--- config.mk ---
export PLATFORM = asap7
export DESIGN_NAME = spi_rx_deshifter_flat
export DESIGN_NICKNAME = d
export VERILOG_FILES = /design/src/rtl/spi_rx_deshifter_if.sv /design/src/rtl/spi_rx_deshifter.sv /design/src/flat_wrapper.sv
export SDC_FILE = /design/constraint.sdc
export NUM_CORES = 1
export LEC_CHECK = 0
export BUFFER_PORTS_ARGS = -buffer_cell BUFx2_ASAP7_75t_R
export CORE_AREA = 1 1 6.2 8.9
export CORNER = BC
export CTS_BUF_LIST = BUFx8_ASAP7_75t_R
export DETAILED_ROUTE_END_ITERATION = 12
export DIE_AREA = 0 0 7.2 9.9
export GPL_TIMING_DRIVEN = 0
export SYNTH_ARGS = -nofsm -noshare
export SYNTH_HDL_FRONTEND = slang
export SYNTH_SLANG_ARGS = --single-unit
--- constraint.sdc ---
# times in ps, capacitances in fF
create_clock -name clk_i -period 245 [get_ports clk_i]
set_clock_uncertainty 20 [all_clocks]
set_input_delay 12.25 -clock clk_i [delete_from_list [all_inputs] [get_ports clk_i]]
set_output_delay 12.25 -clock clk_i [all_outputs]
set_load 2 [all_outputs]
--- src/rtl/spi_rx_deshifter_if.sv ---
// ---------------------------------------------------------------------------
// spi_rx_deshifter_if
// Handshake bundle between the SPI receive shifter's holding register and the
// APB register block that drains it.
//
//   data_o   [DATA_W] received word held for the consumer
//   valid_o           holding register full
//   ready_i           consumer accepts data_o when valid_o is high
//
// Modports:
//   master : the receive shifter (drives data_o/valid_o, samples ready_i)
//   slave  : the consumer (samples data_o/valid_o, drives ready_i)
// ---------------------------------------------------------------------------
interface spi_rx_deshifter_if #(
  parameter int DATA_W = 8
) ();

  logic [DATA_W-1:0] data_o;
  logic              valid_o;
  logic              ready_i;

  modport master (
    output data_o,
    output valid_o,
    input  ready_i
  );

  modport slave (
    input  data_o,
    input  valid_o,
    output ready_i
  );

endinterface : spi_rx_deshifter_if

--- src/rtl/spi_rx_deshifter.sv ---
// ---------------------------------------------------------------------------
// spi_rx_deshifter
// Serial-to-parallel receive shifter for the SPI lite datapath. Samples sdi_i
// on each shift strobe and assembles a DATA_W-bit word, MSB-first or
// LSB-first, then hands it to the register block through a one-entry holding
// register with a valid/ready handshake.
//
// Ports:
//   clk_i      clock, rising edge
//   rst_i      synchronous active-high reset
//   sdi_i      serial data in, sampled only when sh_en=1
//   sh_en      one-cycle shift strobe per received bit
//   sh_rl      bit order for the next frame: 1 = MSB first, 0 = LSB first
//   clr_i      abort partial frame and clear overrun_o
//   rx_if      holding-register handshake (data_o, valid_o, ready_i)
//   busy_o     frame in progress
//   overrun_o  sticky: a completed word was dropped
//
// All outputs come straight from registers.
// ---------------------------------------------------------------------------
module spi_rx_deshifter #(
  parameter int DATA_W = 8,
  localparam int CNT_W = $clog2(DATA_W + 1)
) (
  input  logic                      clk_i,
  input  logic                      rst_i,
  input  logic                      sdi_i,
  input  logic                      sh_en,
  input  logic                      sh_rl,
  input  logic                      clr_i,
  spi_rx_deshifter_if.master        rx_if,
  output logic                      busy_o,
  output logic                      overrun_o
);

  typedef enum logic {
    IDLE  = 1'b0,
    SHIFT = 1'b1
  } state_t;

  localparam logic [CNT_W-1:0] LAST_CNT = CNT_W'(DATA_W - 1);

  // Registered state
  logic [CNT_W-1:0]  cnt_reg,     cnt_next;
  logic [DATA_W-1:0] sr_reg,      sr_next;
  logic              dir_reg,     dir_next;
  logic [DATA_W-1:0] data_reg,    data_next;
  logic              valid_reg,   valid_next;
  logic              busy_reg,    busy_next;
  logic              overrun_reg, overrun_next;

  // Frame state is a pure function of the bit counter, so no separate
  // state register is kept; it cannot drift out of step with cnt_reg.
  state_t            state;

  logic              dir_eff;
  logic [DATA_W-1:0] shifted;
  logic              pop;
  logic              complete;

  // ---------------------------------------------------------------------
  // State register
  // ---------------------------------------------------------------------
  always_ff @(posedge clk_i) begin
    if (rst_i) begin
      cnt_reg     <= '0;
      sr_reg      <= '0;
      dir_reg     <= 1'b1;
      data_reg    <= '0;
      valid_reg   <= 1'b0;
      busy_reg    <= 1'b0;
      overrun_reg <= 1'b0;
    end else begin
      cnt_reg     <= cnt_next;
      sr_reg      <= sr_next;
      dir_reg     <= dir_next;
      data_reg    <= data_next;
      valid_reg   <= valid_next;
      busy_reg    <= busy_next;
      overrun_reg <= overrun_next;
    end
  end

  // ---------------------------------------------------------------------
  // Next-state logic
  // ---------------------------------------------------------------------
  always_comb begin
    state        = (cnt_reg == '0) ? IDLE : SHIFT;

    // The first bit of a frame takes its order from sh_rl directly; every
    // later bit uses the order latched with that first bit.
    dir_eff      = (state == IDLE) ? sh_rl : dir_reg;
    shifted      = dir_eff ? {sr_reg[DATA_W-2:0], sdi_i}
                           : {sdi_i, sr_reg[DATA_W-1:1]};

    pop          = valid_reg & rx_if.ready_i;
    complete     = 1'b0;

    cnt_next     = cnt_reg;
    sr_next      = sr_reg;
    dir_next     = dir_reg;
    data_next    = data_reg;
    valid_next   = valid_reg;
    overrun_next = overrun_reg;

    // A pop empties the holding register; a completion on the same edge
    // below refills it, so the pair nets out to valid staying high.
    if (pop) begin
      valid_next = 1'b0;
    end

    if (clr_i) begin
      cnt_next     = '0;
      sr_next      = '0;
      overrun_next = 1'b0;
    end else if (sh_en) begin
      if (state == IDLE) begin
        dir_next = sh_rl;
      end
      if (cnt_reg == LAST_CNT) begin
        complete = 1'b1;
        cnt_next = '0;
        sr_next  = '0;
      end else begin
        cnt_next = cnt_reg + CNT_W'(1);
        sr_next  = shifted;
      end
    end

    if (complete) begin
      if (!valid_reg || pop) begin
        data_next  = shifted;
        valid_next = 1'b1;
      end else begin
        // Consumer still holds the previous word: keep it, drop this one.
        overrun_next = 1'b1;
      end
    end

    busy_next = (cnt_next != '0);
  end

  // ---------------------------------------------------------------------
  // Outputs
  // ---------------------------------------------------------------------
  assign rx_if.data_o  = data_reg;
  assign rx_if.valid_o = valid_reg;
  assign busy_o        = busy_reg;
  assign overrun_o     = overrun_reg;

endmodule : spi_rx_deshifter

--- src/flat_wrapper.sv ---
// flat-port wrapper written by rule: the top's interface ports become plain ports
module spi_rx_deshifter_flat 
#(
  parameter int DATA_W = 8,
  localparam int CNT_W = $clog2(DATA_W + 1)
)
  (clk_i, rst_i, sdi_i, sh_en, sh_rl, clr_i, busy_o, overrun_o, rx_if_data_o, rx_if_valid_o, rx_if_ready_i);
  spi_rx_deshifter_if #(.DATA_W(DATA_W)) rx_if_i ();
  input  logic clk_i;
  input  logic rst_i;
  input  logic sdi_i;
  input  logic sh_en;
  input  logic sh_rl;
  input  logic clr_i;
  output logic busy_o;
  output logic overrun_o;
  output wire logic [$bits(rx_if_i.data_o)-1:0] rx_if_data_o;
  output wire logic [$bits(rx_if_i.valid_o)-1:0] rx_if_valid_o;
  input wire logic [$bits(rx_if_i.ready_i)-1:0] rx_if_ready_i;
  assign rx_if_data_o = rx_if_i.data_o;
  assign rx_if_valid_o = rx_if_i.valid_o;
  assign rx_if_i.ready_i = rx_if_ready_i;
  spi_rx_deshifter #(.DATA_W(DATA_W)) u_core (.clk_i(clk_i), .rst_i(rst_i), .sdi_i(sdi_i), .sh_en(sh_en), .sh_rl(sh_rl), .clr_i(clr_i), .rx_if(rx_if_i), .busy_o(busy_o), .overrun_o(overrun_o));
endmodule
After elaboration in Yosys (flattened, before gate mapping)
Index checks and enable logic that the tools add are counted.
Widths: inputs -> output; s select.
{"block": "totals", "out_inout_bits": 11, "regBits": 24}
{"block": "op_classes", "addsub": 1, "n_mux": 15, "n_bitwise": 2, "reduce_logical": 7, "n_eq_ne": 1}
{"op": "$mux 8", "n": 2}
{"op": "$mux 4", "n": 3}
{"op": "$mux 1", "n": 10}
{"op": "$add 4x1->4 const B", "n": 1}
{"op": "$eq 4x3->1 const B", "n": 1}
{"op": "$logic_not 4->1", "n": 1}
{"op": "$reduce_and 2->1", "n": 2}
{"op": "$reduce_bool 4->1", "n": 1}
{"op": "$reduce_or 2->1", "n": 1}
{"op": "$and 1x1->1", "n": 1}
{"op": "$logic_not 1->1", "n": 1}
{"op": "$logic_or 1x1->1", "n": 1}
{"op": "$not 1->1", "n": 1}

Depth between registers and ports, before layout
Gate-level depths: netlist of run 1.
{"block": "depth", "ltp_word": 5, "ltp_mapped": 6, "depth_no_buf": 5}

Worst setup path after synthesis of run 1
OpenSTA, ideal clock, no wires.
{"block": "synth_timing", "path_kind": "reg-to-reg", "from": "register u_core.cnt_reg[0]", "to": "register u_core.data_reg[1], in the netlist u_core.rx_if.data_o[1]", "path_buffers": 1, "path_slack_ps": 32.6, "stages_incl_launch_ff": 7, "required_ps": 209.9, "period_less_slack_ps": 212.4, "t_arrival_ps": 177.4, "path_cell_list": "DFFHQNx1 OR2x2 OR5x2 OR2x6 BUFx12f AOI211x1 OA21x2"}
{"block": "synth_via", "elab_chain_cells": 5}
{"item": "start, declared", "line_no": "spi_rx_deshifter.sv:44", "text": "logic [CNT_W-1:0] cnt_reg, cnt_next;"}
{"item": "start signal, assigned", "line_no": "spi_rx_deshifter.sv:74", "text": "cnt_reg <= cnt_next;"}
{"item": "$eq 4x3->1", "line_no": "spi_rx_deshifter.sv:120", "text": "if (cnt_reg == LAST_CNT) begin"}
{"item": "$mux 1", "line_no": "spi_rx_deshifter.sv:120"}
{"item": "$mux 1", "line_no": "spi_rx_deshifter.sv:116", "text": "end else if (sh_en) begin"}
{"item": "$mux 1", "line_no": "spi_rx_deshifter.sv:112", "text": "if (clr_i) begin"}
{"item": "$reduce_and 2->1 (no line)"}
{"item": "end signal, assigned", "line_no": "spi_rx_deshifter.sv:77", "text": "data_reg <= data_next;"}
{"item": "end, declared", "line_no": "spi_rx_deshifter.sv:47", "text": "logic [DATA_W-1:0] data_reg, data_next;"}
Parallel ways exist; a longest one is shown, timed or not.
A chain may end at the register's enable or synchronous reset.

Worst setup path after layout of run 1
{"block": "layout_timing", "from": "register u_core.cnt_reg[0]", "to": "register u_core.data_reg[0], in the netlist u_core.rx_if.data_o[0]"}
The elaborated chain is that of the path after synthesis.

==> run metrics, run 1 <==
Hold Buf Count CTS=10; placed insts=approximately 200; worst skew pair latency=35 ps; FFs w/ async S/R, synth=0%; Post-CTS Setup Repair Bufs=0; Via Count=1,127; fin crit period=approximately 230 ps; fin area=21.3 µm²; CP arrival=236 ps; layout cell share with drive strength beyond 1=45.5%; dpl cell area=19.8 µm²; synthesized area=between 15 and 20 µm²; GRT overflow=0; setup ws final=17.6 ps; GP Congestion=0.493; synthesized area per cell=0.137 µm²; routed wire length per instance=between 1 and 1.5 µm; Ys Warns=1; Synth area leader=DFFHQNx1; pre-CTS setup slack=between 20 and 25 ps; max_cap viols=0; All-Layer GR Usage=5.40%; Cells after Synth=approximately 130; via/cell ratio=5.37; Die Span Y=9.90 µm; synth-to-layout area growth=24.3%; ANT nets after route=0; CTS Buffer Depth=2; clk slew on worst S/H paths=13 ps; Initial Util=44.1%; worst relative slew slack=around 87%; Max IR drop VDD=0.00583 V; DRT Pass-1 Iters=2; max incr delay on CP=51 ps; Slew @ Worst Pin=between 40 and 50 ps; Die Area=71.3 µm²; Top Ports=18; Hold WS=0.0462 ps; top post-synthesis cells by area=DFFHQNx1 41%, OA21x2 9.5%, OAI22x1 7.7%, AOI211x1 6.1%, AO21x1 5.1%; Crit-path slowest cell=DFFHQNx1; Routed WL=288 µm; # port buffers=15; drt drc=0; final hold violation count=0; CP Max Fanout=10; Layout fillers=209; utilization after layout=between 50% and 60%; RSZ-0062 raised after global routing=no; fmax=4.40 GHz; final net count=between 150 and 200; status=finished, final reports clean; row count=28; vias in the first global route=1,198; dpl hpwl=224 µm; antenna cells=0; CTS sink count=24; H-tree depth=1; DRT iter0 DRCs=19; first-pass GRT wire length=around 490 µm; non-filler instance count after layout=210; core area=38.8 µm²; Setup crit end kind=flop; fin crit share=92.8%; worst hold path type=input pin to flop; family with the most delay on the worst path=simple AND/OR/NAND/NOR gates; Final Max Tran Viols=0; top cell type's share of synthesized area=40.9%; crit-path cells=OR2x2 > OR5x2 > OR2x6 > BUFx12f > AO21x1 > AOI21x1 > BUFx2; Buf+Inv Stages, Crit Path=2; TritonCTS clock tree=done; largest net degree at the start of global routing=14; Pleak=13.0 nW; Post-CTS Resized=0; CTS root buf=BUFx8; endpoints failing setup=0; Distinct cells, synth=25; critical path type=flop to flop; net count after synthesis=between 100 and 150; Seq/Total Area, Yosys=40.9%; Setup crit start kind=flop; register bit total from synthesis=24; Main synth FF type=DFFHQNx1; P per Cell Area=15,000 mW/mm²; Worst EP required=254 ps; die width=between 7 and 8 µm; Tot Pwr=0.319 mW; most frequent cell after synthesis=DFFHQNx1; CTS Buf Count=3; Final TNS setup=0 ps; synth cell count leaders=24 x DFFHQNx1, 18 x INVx1, 16 x OA21x2
-- cells in the final DEF, fill, tap and decap left out --
cell / count
BUFx2: 30
INVx1: 18
OR4x1: 2
OR2x2: 3
OA21x2: 16
OR5x2: 1
BUFx12f: 1
DFFHQNx1: 24
XNOR2x2: 1
NOR2x1: 4
AND3x1: 2
BUFx3: 1
AND4x2: 1
OAI22x1: 9
AOI211x1: 6
AO21x1: 10
AOI21x1: 3
NAND2x1: 1
OAI21x1: 2
OR3x1: 3
BUFx8: 4
OR2x6: 1
AND2x4: 3
OA211x2: 1
NOR2x2: 1
AND2x2: 6
-- layer usage --
metal,up-vias,track usage [%],wire [µm]
M1,484,-,-
M2,592,9.47,95
M3,37,12.3,162
M4,14,1.67,17
M5,0,2.60,13
M6,0,0,0
M7,-,0,0
-- logic make-up (layout without fill, tap and decap cells) --
group           Yosys count  count (layout)  synth area share [%]
buf+inv                  25              54                  8.78
xor+xnor                  1               1                 0.938
simple gates             28              28                  16.8
compound gates           47              47                  32.6
flops                    24              24                  40.9
-- where the power goes --
group / total, mW / switching, mW / leakage [nW] / internal, mW
Sequential: 0.155 / 0.00329 / 3.91 / 0.152
Clock: 0.122 / 0.0482 / 0.609 / 0.0740
Combinational: 0.0417 / 0.0224 / 8.46 / 0.0194
Total: 0.319 / 0.0738 / 13.0 / 0.245
-- layout make-up --
cell class                 instances  area (µm²)  share of cell area (%)
clock buffer                       4       0.700                    3.29
sequential                        24        7.00                    32.9
timing repair buffer              25        1.82                    8.57
buffer                             7       0.714                    3.36
inverter                          18       0.787                    3.70
multi-input combinational         76        8.60                    40.5
tap                               56        1.63                    7.68
-- worst min-delay path: stages --
cell and delay (ps):
BUFx2 10, BUFx2 12, INVx1 6, AO21x1 18, AOI21x1 8
-- worst paths after layout --
check | startpoint | endpoint | slack, ps | depth (start not counted)
worst max-delay path | u_core.cnt_reg[0]$_SDFF_PP0_ | u_core.rx_if.data_o[0]$_SDFFE_PP0P_ | 18 | 7
worst min-delay path | sdi_i | u_core.rx_if.data_o[7]$_SDFFE_PP0P_ | 0.05 | 5
worst max register to register | u_core.cnt_reg[0]$_SDFF_PP0_ | u_core.rx_if.data_o[0]$_SDFFE_PP0P_ | 18 | 7
worst min register to register | u_core.sr_reg[0]$_SDFFE_PP0P_ | u_core.sr_reg[0]$_SDFFE_PP0P_ | 17 | 1
No activity file was read; power rests on OpenSTA's default activity.
==> run 2, diff against run 1 <==
Settings changed: CORE_AREA 1 1 6.2 8.9 to 1 1 8.3 6.7, DIE_AREA 0 0 7.2 9.9 to 0 0 9.3 7.7.
==> run 2 against run 1 <==
Compared with the run above:
- via count up 4.3%
- core utilization decreased by 1.7 points
- combinational power about the same
- critical path type unchanged
==> run metrics, run 2 (synthesis gave the netlist of run 1 again) <==
endpoints failing setup=0; Via Count=1,175; placed insts=180; Tot Pwr=just over 0.3 mW; Initial Util=a little over two fifths; layout cell share with drive strength beyond 1=45.8%; non-filler instance count after layout=a little under 200; RSZ-0062 raised after global routing=no; wl on M2=140 µm; core area=about 39 µm²; drt drc=0; H-tree depth=1; M4 routed WL=16 µm; final net count=163; fmax=4.40 GHz; Hold WS=roughly 0.34 ps; Top Ports=18; Final Max Tran Viols=0; Die Area=71.6 µm²; DRT Pass-1 Iters=2; worst skew pair latency=between 30 and 40 ps; ANT nets after route=0; DRT iter0 DRCs=31; TritonCTS clock tree=done; GP Congestion=0.474; GRT overflow=0; worst hold path type=input pin to flop; worst relative slew slack=just under 90%; Setup crit start kind=flop; Hold Buf Count CTS=11; Slew @ Worst Pin=41.1 ps; antenna cells=0; die width=9.30 µm; clk slew on worst S/H paths=14 ps; final hold violation count=0; synth-to-layout area growth=21.4%; fin crit share=92.8%; Crit-path slowest cell=DFFHQNx1; All-Layer GR Usage=5.22%; crit-path cells=OR2x2 > OR5x2 > OR2x6 > BUFx12f > AO21x1 > AOI21x1 > BUFx2; Die Span Y=7.70 µm; row count=20; Worst EP required=between 200 and 300 ps; Pleak=12.9 nW; fin crit period=227 ps; CP Max Fanout=10; Setup crit end kind=flop; Max IR drop VDD=0.00394 V; fin area=20.8 µm²; max incr delay on CP=between 50 and 60 ps; CTS sink count=24; vias in the first global route=1,116; P per Cell Area=14,700 mW/mm²; status=finished, final reports clean; Final TNS setup=0 ps; max_cap viols=0; first-pass GRT wire length=483 µm; commonest non-fill, non-tap cell in the layout=BUFx2; Routed WL=287 µm; largest net degree at the start of global routing=15; M3 Wirelength=124 µm; most frequent cells in the layout=31 x BUFx2, 24 x DFFHQNx1, 18 x INVx1; CTS Buf Count=3; dpl hpwl=205 µm; CTS Buffer Depth=2; dpl cell area=19.4 µm²; Post-CTS Setup Repair Bufs=0; CTS root buf=BUFx8; via/cell ratio=approximately 6.0; critical path type=flop to flop; routed wire length per instance=1.47 µm; Post-CTS Resized=0; CP arrival=237 ps; # port buffers=15
run 2: per-stage QoR:
| stage | worst slack [ps] | utilization [%] |
|---|---|---|
| after floorplan | 32.6 | - |
| after global placement | 23.1 | 49.6 |
| after detailed placement | 22.8 | 49.6 |
| after CTS | 19.6 | 53.1 |
| after global routing | 12.8 | 53.1 |
| final | 17.6 | 53.1 |
run 2: worst paths after layout:
check | slack, ps | to | startpoint | cells past startpoint
hold reg to reg | 16 | u_core.sr_reg[0]$_SDFFE_PP0P_ | u_core.sr_reg[0]$_SDFFE_PP0P_ | 1
hold / removal | 0.3 | u_core.sr_reg[0]$_SDFFE_PP0P_ | sdi_i | 5
setup reg to reg | 18 | u_core.rx_if.data_o[0]$_SDFFE_PP0P_ | u_core.cnt_reg[0]$_SDFF_PP0_ | 7
setup / recovery | 18 | u_core.rx_if.data_o[0]$_SDFFE_PP0P_ | u_core.cnt_reg[0]$_SDFF_PP0_ | 7
run 2: final cells by class:
class	count	area, µm²
inverter	18	0.787
clock inverter	1	0.0729
buffer	7	0.714
sequential	24	7.00
fill	220	18.3
timing repair buffer	26	1.90
tap	40	1.17
multi-input combinational	76	8.60
clock buffer	3	0.525
run 2: report_power, final:
group          leakage (nW)  internal, mW  total (mW)  switching, mW
clock network         0.506        0.0579       0.108         0.0504
logic                  8.51        0.0196      0.0419         0.0223
registers              3.91         0.151       0.155        0.00326
total                  12.9         0.229       0.305         0.0760
run 2: worst max-delay path, delay by kind of cell, from the launching register on:
| family | cells | cell delay, ps |
|---|---|---|
| AOI/OAI and AO/OA | 2 | 26 |
| DFF | 1 | 52 |
| buffers and inverters | 2 | 28 |
| and+or+nand+nor | 3 | 93 |
run 2: routing by layer:
metal	global-route usage [%]	up-vias	part of all wire, %
M1	-	486	-
M2	13.2	636	49
M3	8.94	40	43
M4	1.66	13	5.6
M5	1.77	0	2.1
M6	0	0	0
M7	0	-	0
==> run 3, diff against run 2 <==
--- a/config.mk
+++ b/config.mk
@@ -8,3 +8,3 @@
 export BUFFER_PORTS_ARGS = -buffer_cell BUFx2_ASAP7_75t_R
-export CORE_AREA = 1 1 8.3 6.7
+export CORE_AREA = 1 1 7.6 6.2
 export CORNER = BC
@@ -12,4 +12,4 @@
 export DETAILED_ROUTE_END_ITERATION = 12
-export DIE_AREA = 0 0 9.3 7.7
-export GPL_TIMING_DRIVEN = 0
+export DIE_AREA = 0 0 8.6 7.2
+export PLACE_DENSITY = 0.76
 export SYNTH_ARGS = -nofsm -noshare
--- a/constraint.sdc
+++ b/constraint.sdc
@@ -5,2 +5,2 @@
 set_output_delay 12.25 -clock clk_i [all_outputs]
-set_load 2 [all_outputs]
+set_load 1 [all_outputs]
==> run 3 against run 2 <==
Compared with the run above:
- hold slack got worse by 0.88 ps
- non-clock buffer count shrank 5
- via count did not move
- maximum frequency about the same
- core utilization up 10 points
- die area decreased by 14%
- final cell count fell by 4.6%
- global-route usage is 0.27 points higher
- flip-flop and latch count stayed put
- the run now ends with hold timing unresolved
- clock-buffer cell count is the same
==> run metrics, run 3 (synthesis gave the netlist of run 1 again) <==
first-pass GRT wire length=between 400 and 500 µm; Die Span Y=7.20 µm; fin crit period=227 ps; CP Max Fanout=14; GP Congestion=0.473; row count=18; pre-CTS setup slack=25.1 ps; failing checks=hold timing; core area=31.8 µm²; Via Count=1,175; TritonCTS clock tree=done; Max IR drop VDD=0.00318 V; die width=around 8.6 µm; H-tree depth=1; Setup crit start kind=flop; antenna cells=0; All-Layer GR Usage=5.49%; final net count=158; ANT nets after route=0; Final TNS setup=0 ps; CTS Buffer Depth=2; Worst EP required=254 ps; Slew @ Worst Pin=77.2 ps; non-filler instance count after layout=186; RSZ-0062 raised after global routing=no; Die Area=roughly 62 µm²; Critical path origin=u_core.cnt_reg[0]$_SDFF_PP0_; FF-to-FF setup slack=18 ps; crit path to=u_core.rx_if.data_o[7]$_SDFFE_PP0P_; switching share of total power=24.6%; endpoints failing setup=0; setup ws final=17.7 ps; placed insts=about 170; largest net degree at the start of global routing=15; worst r2r path cells=6; Top Ports=18; Routed WL=260 µm; synth-to-layout area growth=17.4%; P per Cell Area=15,000 mW/mm²; most frequent cells in the layout=28 x BUFx2, 24 x DFFHQNx1, 18 x INVx1; DRT iter0 DRCs=37; drt drc=0; routed wire length per instance=1.40 µm; layout cell share with drive strength beyond 1=between 40% and 50%; Layout fillers=about 150; worst relative slew slack=75.9%; clk slew on worst S/H paths=between 10 and 15 ps; Combinational Power Share=between 10% and 20%; Pleak=around 12 nW; dpl hpwl=191 µm; status=finished with violations; worst flop-to-flop path endpoint=u_core.rx_if.data_o[7]$_SDFFE_PP0P_; clock share of power=35.5%; Post-CTS Resized=0; fmax=roughly 4.4 GHz; CTS sink count=24; critical path type=flop to flop; Final Max Tran Viols=0; CP arrival=237 ps; Reg2Reg Launch Point=u_core.cnt_reg[0]$_SDFF_PP0_; final hold violation count=3; CTS Buf Count=3; fin area=20.1 µm²; Sequential Power Share=between 50% and 60%; GRT overflow=0; CTS root buf=BUFx8; dpl cell area=between 15 and 20 µm²; Hold WS=-0.541 ps; # port buffers=17; Setup crit end kind=flop; NetSw=0.0742 mW; Tot Pwr=0.302 mW; vias in the first global route=1,034; cell-internal power=0.228 mW; commonest non-fill, non-tap cell in the layout=BUFx2; max_cap viols=0; worst skew pair latency=approximately 36 ps; via/cell ratio=6.32; worst hold path type=input pin to flop; DRT Pass-1 Iters=2; fin crit share=between 90% and 100%; Initial Util=~54%
==> run 3: cell count changes in the layout (fill, tap and decap cells not counted) <==
cell | before | now
BUFx2 | 31 | 28
BUFx12f | 1 | 0
BUFx3 | 1 | 0
==> run 3: worst min-delay path by stage <==
stage / slack (ps) / cells past startpoint / end / startpoint
after detailed placement: 9 / 2 / u_core.rx_if.valid_o$_SDFF_PP0_ / rst_i
after CTS: 0.06 / 5 / u_core.sr_reg[0]$_SDFFE_PP0P_ / sdi_i
after floorplan: -1 / 1 / u_core.cnt_reg[0]$_SDFF_PP0_ / sh_en
final: -0.5 / 5 / u_core.sr_reg[0]$_SDFFE_PP0P_ / sdi_i
after global routing: 0.3 / 5 / u_core.sr_reg[0]$_SDFFE_PP0P_ / sdi_i
after global placement: 8 / 2 / u_core.rx_if.valid_o$_SDFF_PP0_ / rst_i
==> run 3: final cells by class <==
class	count	area, µm²	area share, %
timing repair buffer	28	2.04	10.2
multi-input combinational	76	8.60	42.8
clock inverter	1	0.0729	0.363
tap	36	1.05	5.23
inverter	18	0.787	3.92
sequential	24	7.00	34.9
clock buffer	3	0.525	2.61
==> run 3: power by group through the flow <==
stage	registers [mW]	logic, mW	clock network, mW
finish	0.155	0.0401	0.107
global route	0.155	0.0415	0.112
CTS	0.155	0.0400	0.109
detailed placement	0.160	0.0366	0
global placement	0.160	0.0366	0
floorplan	0.159	0.0333	0
==> run 3: timing repair <==
action / CTS / global route
hold buffers: 11 / 0
setup buffers: 0 / 0
endpoints found under the hold margin: 18 / 0
==> run 3: per-stage QoR <==
| step | hold WS [ps] | util [%] |
|---|---|---|
| final | -0.541 | 63.2 |
| after global routing | 0.310 | 63.2 |
| after CTS | 0.0640 | 63.2 |
| after detailed placement | 8.79 | 58.8 |
| after global placement | 8.32 | 58.8 |
| after floorplan | -1.28 | - |
==> run 3: critical path: stages (launching register included) <==
cell      delay [ps]
DFFHQNx1          52
AND4x2            36
AND2x4            22
NOR2x1            36
AO21x1            30
AOI21x1           10
BUFx2             14
==> run 3: routing by layer <==
metal  GRT usage [%]  vias to the layer above  share of wire, %  routed length (µm)
M7                 0                        -                 0                   0
M6                 0                        0                 0                   0
M5              1.39                        0               1.5                   4
M4              2.47                       15                11                  28
M3              9.81                       76                42                 109
M2              13.1                      608                45                 118
M1                 -                      476                 -                   -
